File: src/rtl/timestamp_capture.sv
// Event timestamp capture: synchronises evt_in, detects the selected edge and
// queues the current count value in a small FIFO drained via valid/ready.
module timestamp_capture #(
    parameter int unsigned DEPTH     = 4,
    parameter int unsigned EDGE_RISE = 1
) (
    input  logic                      clk,
    input  logic                      rst_async,
    input  logic [15:0]               count,
    input  logic                      evt_in,
    output logic [15:0]               ts_data,
    output logic                      ts_valid,
    input  logic                      ts_ready,
    output logic [$clog2(DEPTH):0]    level,
    output logic                      overflow,
    output logic [7:0]                drop_cnt,
    input  logic                      ovf_clr
);

    localparam int unsigned AW     = $clog2(DEPTH);
    localparam int unsigned PW     = AW + 1;
    localparam logic        ACTIVE = (EDGE_RISE != 0);

    logic            r_s1, r_s2, r_s3;
    logic [PW-1:0]   r_wr_ptr, r_rd_ptr;
    logic [15:0]     r_mem [DEPTH];
    logic [15:0]     r_data;
    logic            r_valid;
    logic [PW-1:0]   r_level;
    logic            r_overflow;
    logic [7:0]      r_drop_cnt;

    logic            w_edge;
    logic            w_full, w_empty;
    logic            w_pop, w_push, w_drop;
    logic [PW-1:0]   w_wr_nxt, w_rd_nxt;
    logic [15:0]     w_head_nxt;

    // Metastability guard (s1/s2) plus previous-value flop (s3)
    always_ff @(posedge clk) begin
        if (rst_async) begin
            r_s1 <= ACTIVE;
            r_s2 <= ACTIVE;
            r_s3 <= ACTIVE;
        end else begin
            r_s1 <= evt_in;
            r_s2 <= r_s1;
            r_s3 <= r_s2;
        end
    end

    always_comb begin
        w_edge = 1'b0;
        if (ACTIVE) w_edge = r_s2 & ~r_s3;
        else        w_edge = ~r_s2 & r_s3;
    end

    assign w_empty = (r_wr_ptr == r_rd_ptr);
    assign w_full  = (r_wr_ptr[AW] != r_rd_ptr[AW]) &&
                     (r_wr_ptr[AW-1:0] == r_rd_ptr[AW-1:0]);
    assign w_pop   = ~w_empty & ts_ready;
    assign w_push  = w_edge & (~w_full | w_pop);
    assign w_drop  = w_edge & w_full & ~w_pop;

    assign w_wr_nxt = w_push ? r_wr_ptr + PW'(1) : r_wr_ptr;
    assign w_rd_nxt = w_pop  ? r_rd_ptr + PW'(1) : r_rd_ptr;

    // Head after this edge: a push into the slot that becomes the head forwards count
    always_comb begin
        w_head_nxt = r_mem[w_rd_nxt[AW-1:0]];
        if (w_push && (r_wr_ptr[AW-1:0] == w_rd_nxt[AW-1:0]))
            w_head_nxt = count;
    end

    always_ff @(posedge clk) begin
        if (w_push) r_mem[r_wr_ptr[AW-1:0]] <= count;
    end

    always_ff @(posedge clk) begin
        if (rst_async) begin
            r_wr_ptr <= '0;
            r_rd_ptr <= '0;
            r_level  <= '0;
            r_valid  <= 1'b0;
            r_data   <= '0;
        end else begin
            r_wr_ptr <= w_wr_nxt;
            r_rd_ptr <= w_rd_nxt;
            r_level  <= w_wr_nxt - w_rd_nxt;
            r_valid  <= (w_wr_nxt != w_rd_nxt);
            r_data   <= w_head_nxt;
        end
    end

    // A drop in the same cycle as a clear wins and restarts the count at 1
    always_ff @(posedge clk) begin
        if (rst_async) begin
            r_overflow <= 1'b0;
            r_drop_cnt <= '0;
        end else if (w_drop) begin
            r_overflow <= 1'b1;
            if (ovf_clr)                  r_drop_cnt <= 8'd1;
            else if (r_drop_cnt != 8'hFF) r_drop_cnt <= r_drop_cnt + 8'd1;
        end else if (ovf_clr) begin
            r_overflow <= 1'b0;
            r_drop_cnt <= '0;
        end
    end

    assign ts_data  = r_data;
    assign ts_valid = r_valid;
    assign level    = r_level;
    assign overflow = r_overflow;
    assign drop_cnt = r_drop_cnt;

endmodule

File: config.mk
export PLATFORM = ihp-sg13g2
export DESIGN_NAME = timestamp_capture
export DESIGN_NICKNAME = d
export VERILOG_FILES = /design/src/rtl/timestamp_capture.sv
export SDC_FILE = /design/constraint.sdc
export NUM_CORES = 1
export LEC_CHECK = 0
export ABC_CLOCK_PERIOD_IN_PS = 2360
export BUFFER_PORTS_ARGS = -buffer_cell sg13g2_buf_2
export CAP_MARGIN = 20
export CORE_ASPECT_RATIO = 0.9
export CORE_MARGIN = 25
export CORE_UTILIZATION = 50
export DETAILED_ROUTE_END_ITERATION = 10
export GPL_ROUTABILITY_DRIVEN = 0
export PLACE_DENSITY_LB_ADDON = 0.12
export SYNTH_ARGS = -nofsm -noshare
export SYNTH_HDL_FRONTEND = slang
export SYNTH_SLANG_ARGS = --single-unit
File: constraint.sdc
create_clock -name clk -period 2.36 [get_ports clk]
set_clock_uncertainty 0.15 [all_clocks]
set_input_delay 0.472 -clock clk [delete_from_list [all_inputs] [get_ports clk]]
set_output_delay 0.472 -clock clk [all_outputs]
set_load 0.01 [all_outputs]
After elaboration in Yosys (flattened, before gate mapping)

Memories as Yosys holds them, arrays and structs flattened. A register that Yosys moved wholly into a read port is not among the register bits.
Cells that the tools add are included.

Add/subtract/negate cells: 4
Equality and inequality tests: 5
Mux-type cells: 10
Bitwise operators: 10
Reductions and logical operators: 4

Operator list:

| operator              | count |
|---|---|
| $mux W8               | 4 |
| $add A8 B1 Y8 const B | 1 |
| $ne A8 B8 Y1 const B  | 1 |
| $add A3 B1 Y3 const B | 2 |
| $mux W3               | 2 |
| $and A1 B1 Y1         | 5 |
| $mux W1               | 4 |
| $not A1 Y1            | 4 |
| $reduce_bool A2 Y1    | 2 |
| $eq A3 B3 Y1          | 1 |
| $ne A3 B3 Y1          | 1 |
| $sub A3 B3 Y3         | 1 |
| $eq A2 B2 Y1          | 1 |
| $reduce_and A2 Y1     | 1 |
| $logic_and A1 B1 Y1   | 1 |
| $ne A1 B1 Y1          | 1 |
| $or A1 B1 Y1          | 1 |

Register bits after elaboration: 22
Bits in writable memories: 64
Input bits: 21
Output and inout port bits: 29
Logic and storage cells: 43
Memories kept: 1

Memory list:

| memory | words | bits a word | read ports | clocked after Yosys merged registers in | write ports | line | RTL |
|---|---|---|---|---|---|---|---|
| r_mem  | 4     | 16          | 1          | 1                                       | 1           | 26   | `logic [15:0] r_mem [DEPTH];` |

Logic depth before layout (Yosys ltp)

Gate-level depths: netlist of the first run.

Depth in word-level cells: 7
Mapped depth: 10
Depth with buffers taken out: 7

Worst setup path before layout of the first run

Ideal clock, no wire load.

Path type: register to register
Start: reg r_wr_ptr[1]
End: reg r_data[10] (netlist: ts_data[10]) (read register of r_mem)
Setup time: 0.117 ns
Data arrival time: 1.509 ns
Required time: 2.093 ns
Setup slack: 0.584 ns
Stages on the path, launching flop included: 11
Path buffers: 3
Clock period less this slack: 1.776 ns
Path through: dfrbpq_1 buf_16 xor2_1 nor3_2 nor2b_2 xnor2_1 buf_8 buf_16 mux4_1 mux2_1 and2_1

Longest elaborated chain between the ends: 4

RTL lines:

| what                   | line | RTL |
|---|---|---|
| from (decl)            | 25   | `logic [PW-1:0] r_wr_ptr, r_rd_ptr;` |
| from (signal assigned) | 87   | `r_wr_ptr <= w_wr_nxt;` |
| $eq A3 B3 Y1           | 58   | `assign w_empty = (r_wr_ptr == r_rd_ptr);` |
| $not A1 Y1             | 61   | `assign w_pop = ~w_empty & ts_ready;` |
| $and A1 B1 Y1          | 61   |  |
| $mux W3                | 66   | `assign w_rd_nxt = w_pop ? r_rd_ptr + PW'(1) : r_rd_ptr;` |
| to (decl)              | 27   | `logic [15:0] r_data;` |

No other way between the ends.
A chain may end at the register's enable or synchronous reset.

Worst setup path after layout of the first run

Start: reg r_rd_ptr[0]
End: reg r_data[7] (netlist: ts_data[7]) (read register of r_mem)

Longest elaborated chain between the ends: 4
Elaborated cells between the ends (all ways): 5
Classes of those cells: add/sub: 1; eq/ne: 1; mux: 1; bitwise: 2

RTL lines:

| what                                                  | line | RTL |
|---|---|---|
| from (decl)                                           | 25   |  |
| from (signal assigned)                                | 88   | `r_rd_ptr <= w_rd_nxt;` |
| branches (longest 3 deep; another with $add A3 B1 Y3) | -    |  |
| $mux W3 *                                             | 66   |  |

Every way passes the cells marked *.

==> flow_summary.toml, run 1 <==
[routing]
dr.pass1.iters = 4
routedWlPerCell_microns = 25.77
vias = 3168
drc = 0
drt_first_iter_violations = 149
via_per_inst = 5.587
drt.antenna.violating_nets = 0
drt-total-wl_microns = 14610

[sta]
hold_viol = 0
setup_viol = 0
rsz0062_at_grt = "false"
max_freq_ghz = 0.4894
post-route-period-util_pct = 86.58
tightest_slew_ns = 0.4828
slew_headroom_pct = 80.74
fanout_violations = 1
drv_slew = 0
fin_crit_ns = 2.043
setup_tns_ns = 0

[die]
die_y_microns = 177.4
start_util_pct = 51.38
fp-row-count = 33
dieArea_sq_mm = 0.03397
num_tap_cells = 0
coreArea_sq_mm = 0.01754
ios = 50
die_w_microns = 191.5

[logic_synthesis]
synthTopCellsByCount = "102 x dfrbpq_1, 82 x mux2_1, 32 x nor2_1"
synth_warnings = 1
synth-compound-area-share_pct = 3.581
syn-instance-count = 384
muxShareOfSynthArea_pct = 24.11
ys_seq_area_share_pct = 55.44
synth_cell_types = 36
synthTopCellsByArea = "dfrbpq_1 55%, mux2_1 17%, mux4_1 7.6%"
synth_area_leader_cell = "dfrbpq_1"
synthSimpleGateAreaFrac_pct = 9.441
syn_avg_cell_area_sq_um = 23.47
synth_comb_area_leader = "multiplexers"
synth_top_area_share_pct = 55.44
syn-cell-area_sq_mm = 0.009014
synth.most_common_cell = "dfrbpq_1"
ys_ff_latch = 102
synth_xor_area_share_pct = 2.899
synthFlopType = "dfrbpq_1"

[cts]
clk_pin_slew_worst_paths_ns = 0.03
htreeDepth = 4
clock-sinks = 102
cts_resized = 0
cts_made_buffers = 17
cts_tree = "built"
cts_setup_buffers = 0
cts_root_buffer = "buf_8"
cts_hold_buf = 0
clock_latency_ns = 0.29
clk_path_buf_depth = 2

[placement]
dpl-instance-area_sq_mm = 0.01012
hpwl_microns = 10860
io_buffers = 49

[worst_setup_path]
cp_slowest_cell = "xnor2_1"
cp_slowest_stage_delay_ns = 0.27
reg2regPathDepth = 8
crit_chain = "xor2_1 > nor3_2 > nor2b_2 > xnor2_1 > buf_4 > mux4_1 > mux2_1 > and2_1"
path_class = "flop to flop"
worstSetupStartpoint = "r_rd_ptr[0]"
cp_max_fo = 7
r2r-start = "r_rd_ptr[0]"
crit_arrival_ns = 2.07
end_kind = "flop"
start_kind = "flop"
required_ns = 2.39

[grt]
grt_pass1_vias = 3350
antenna_found_initial = 0
grt_max_degree = 17
track_usage_pct = 6.044
grt_first_pass_wirelength_microns = 23170
gr-total-overflow = 0

[pwr]
ir_drop_uv = 4204
finalPower_mw = 4.561
p_leak_nw = 491.3
p_per_area_mw_per_mm2 = 417.5

[layout]
nets = 580
final_util_pct = 62.26
syn_to_final_growth_pct = 21.18
final_cell_area_sq_mm = 0.01092
multi_input_area_sq_mm = 0.003609
num_antenna_cells = 0
drive_above_1_share_pct = 14.29
regArea_sq_mm = 0.004997
fillers = 832

[status]
status = "finished, violations left"
failed_checks = "max-fanout violations"

[hold_path]
whs_path_depth = 1
min_from = "r_s1"
hold_class = "flop to flop"

[flow_run]
cap_violations = 0
[path summary, 6_finish.rpt]
kind                end  slack, ns
max          ts_data[7]       0.32
min                r_s2       0.13
max reg2reg  ts_data[7]       0.32
min reg2reg        r_s2       0.13
[where the power goes]
group	internal, mW	switching [mW]
Combinational	0.259	0.160
Clock	1.03	0.513
Sequential	2.55	0.0503
[flip-flops by register name, indices dropped and copies added (netlist names)]
register	cells
overflow	1
ts_data	16
drop_cnt	8
level	3
r_s1	1
ts_valid	1
r_rd_ptr	3
r_mem	64
r_wr_ptr	3
r_s3	1
r_s2	1
[routing by layer]
layer / routed length, microns / track usage (%) / vias to the layer above
Metal2: 8173 / 15.58 / 1421
Metal3: 6210 / 9.259 / 41
Metal4: 226 / 0.06625 / 0
Metal5: 0 / 0 / -
Metal1: - / - / 1706
[kinds of logic (layout without fill, tap and decap cells)]
| logic type | count (synthesis) | in the layout |
|---|---|---|
| xor+xnor | 18 | 18 |
| buf+inv | 34 | 116 |
| compound gates | 32 | 32 |
| simple gates | 97 | 97 |
| flops | 102 | 102 |
| other cells | 1 | 102 |
| mux | 100 | 100 |
[layout by cell type, fill, tap and decap left out, drive strengths merged]
cell / instances
a21o: 3
a21oi: 16
a221oi: 1
a22oi: 6
and2: 18
and3: 1
and4: 1
buf: 99
dfrbpq: 102
inv: 17
mux2: 82
mux4: 18
nand2: 11
nand2b: 5
nand3: 6
nand3b: 1
nand4: 2
nor2: 33
nor2b: 6
nor3: 6
nor4: 3
o21ai: 6
or2: 4
tiehi: 102
xnor2: 9
xor2: 9
[metrics by stage]
| step | worst slack (ns) | instances | hold WS (ns) |
|---|---|---|---|
| CTS | 0.3178 | 567 | 0.1339 |
| global placement | 0.3310 | 540 | 0.1204 |
| global route | 0.1529 | 567 | 0.1372 |
| detailed placement | 0.3020 | 540 | 0.1224 |
| finish | 0.3168 | 567 | 0.1313 |
| floorplan | 0.5840 | 485 | 0.1165 |
[worst max-delay path: cells and delay by family, from the launching register on]
family	cells	cell delay [ns]
xor gates and xnor gates	2	0.47
and+or+nand+nor	3	0.40
muxes	2	0.37
buffers and inverters	1	0.27
DFF	1	0.26
[area by class of cell]
| cell class | count | share of cell area (%) |
|---|---|---|
| inverters | 7 | 0.3488 |
| multi-input cells | 247 | 33.04 |
| clock buffers | 17 | 6.860 |
| tie cells | 102 | 6.777 |
| flip-flops and latches | 102 | 45.75 |
| clock inverters | 10 | 0.4983 |
| repair buffers | 82 | 6.728 |
Power figures use the tool's default switching activity.
==> run 2, diff against run 1 <==
Settings changed: CTS_BUF_LIST from default to sg13g2_buf_4 sg13g2_buf_8.
==> flow_summary.toml, run 2 (synthesis gave the netlist of run 1 again) <==
[grt]
antenna_found_initial = 0
grt_pass1_vias = 3356
track_usage_pct = 6.039
grt_max_degree = 17
gr-total-overflow = 0
grt_first_pass_wirelength_microns = 23070

[sta]
fin_ws_ns = 0.3252
slew_headroom_pct = 80.27
rsz0062_at_grt = "false"
max_freq_ghz = 0.4915
finalHoldWorstSlack_ns = 0.1331
post-route-period-util_pct = 86.22
fin_crit_ns = 2.035
setup_viol = 0
drv_slew = 0
hold_viol = 0
fanout_violations = 1
setup_tns_ns = 0
tightest_slew_ns = 0.4948

[die]
fp-row-count = 33
die_y_microns = 177.4
dieArea_sq_mm = 0.03397
start_util_pct = 51.38
die_w_microns = 191.5
ios = 50
coreArea_sq_mm = 0.01754
num_tap_cells = 0

[routing]
routedWlPerCell_microns = 25.77
dr.pass1.iters = 4
drt-total-wl_microns = 14610
via_per_inst = 5.646
drc = 0
drt.antenna.violating_nets = 0
vias = 3201
drt_first_iter_violations = 147

[cts]
cts_hold_buf = 0
cts_setup_buffers = 0
cts_root_buffer = "buf_8"
cts_tree = "built"
clock_latency_ns = 0.23
htreeDepth = 4
cts_made_buffers = 17
clk_path_buf_depth = 2
clock-sinks = 102
clk_pin_slew_worst_paths_ns = 0.03
cts_resized = 0

[pwr]
finalPower_mw = 3.989
ir_drop_uv = 3332
p_leak_nw = 500.0
p_per_area_mw_per_mm2 = 377.3

[hold_path]
hold_path_end = "r_s2"
whs_path_depth = 1
hold_class = "flop to flop"
min_from = "r_s1"

[worst_setup_path]
r2r_setup_slack_ns = 0.33
cp_slowest_stage_delay_ns = 0.27
r2r-start = "r_rd_ptr[0]"
crit_chain = "xor2_1 > nor3_2 > nor2b_2 > xnor2_1 > buf_4 > mux4_1 > mux2_1 > and2_1"
path_class = "flop to flop"
rr_endpoint = "ts_data[7]"
reg2regPathDepth = 8
end_kind = "flop"
cp_slowest_cell = "xnor2_1"
cp_max_fo = 7
crit_arrival_ns = 2.00
required_ns = 2.33
start_kind = "flop"

[layout]
drive_above_1_share_pct = 14.29
num_antenna_cells = 0
largest_reg_flops = 64
final_cell_mix = "102 x dfrbpq_1, 102 x tiehi, 82 x mux2_1"
syn_to_final_growth_pct = 17.31
final_cell_area_sq_mm = 0.01057
nets = 580

[flow_run]
cap_violations = 0

[status]
failed_checks = "max-fanout violations"
status = "finished, violations left"

[placement]
hpwl_microns = 10860
dpl-instance-area_sq_mm = 0.01012
io_buffers = 49
post-place-ws_ns = 0.3020
run 2: cell count changes in the layout (fill, tap and decap cells not counted):
cell,change
buf_16,-16
buf_8,+16
run 2: worst max-delay path by stage:
stage                      startpoint     endpoint  slack, ns  depth (start not counted)
after floorplan           r_wr_ptr[1]  ts_data[10]       0.58                         10
after global placement       ts_ready   ts_data[4]       0.33                          8
after detailed placement     ts_ready   ts_data[4]       0.30                          8
after CTS                 r_rd_ptr[0]   ts_data[4]       0.32                          8
after global routing      r_rd_ptr[0]   ts_data[4]       0.15                          8
final                     r_rd_ptr[0]   ts_data[7]       0.33                          8
run 2: cell type report:
type                    instances  area [sq um]
fillers                       867          6969
clock buffers                  17         401.0
flip-flops and latches        102          4997
multi-input cells             247          3609
clock inverters                10         54.43
repair buffers                 82         734.8
tie cells                     102         740.3
inverters                       7         38.10
run 2: report_power, final:
part           internal (mW)  switching, mW
clock                  0.538          0.433
combinational          0.259          0.160
sequential              2.55         0.0503
total                   3.35          0.643
run 2: critical path: cells and delay by family, from the launching register on:
family / cells / cell delay (ns)
xor+xnor: 2 / 0.47
buf+inv: 1 / 0.27
flops: 1 / 0.26
mux: 2 / 0.37
simple gates: 3 / 0.40
run 2: per-stage QoR:
step,util [%],cells
global route,60.28,567
detailed placement,57.68,540
global placement,57.68,540
finish,60.28,567
CTS,60.28,567
floorplan,-,485
run 2: per-layer routing:
| layer | vias up | share of wire [%] | routed length [microns] | global-route usage, % |
|---|---|---|---|---|
| Metal1 | 1706 | - | - | - |
| Metal2 | 1434 | 55 | 8087 | 15.52 |
| Metal3 | 61 | 43 | 6247 | 9.290 |
| Metal4 | 0 | 1.9 | 277 | 0.06625 |
| Metal5 | - | 0 | 0 | 0 |
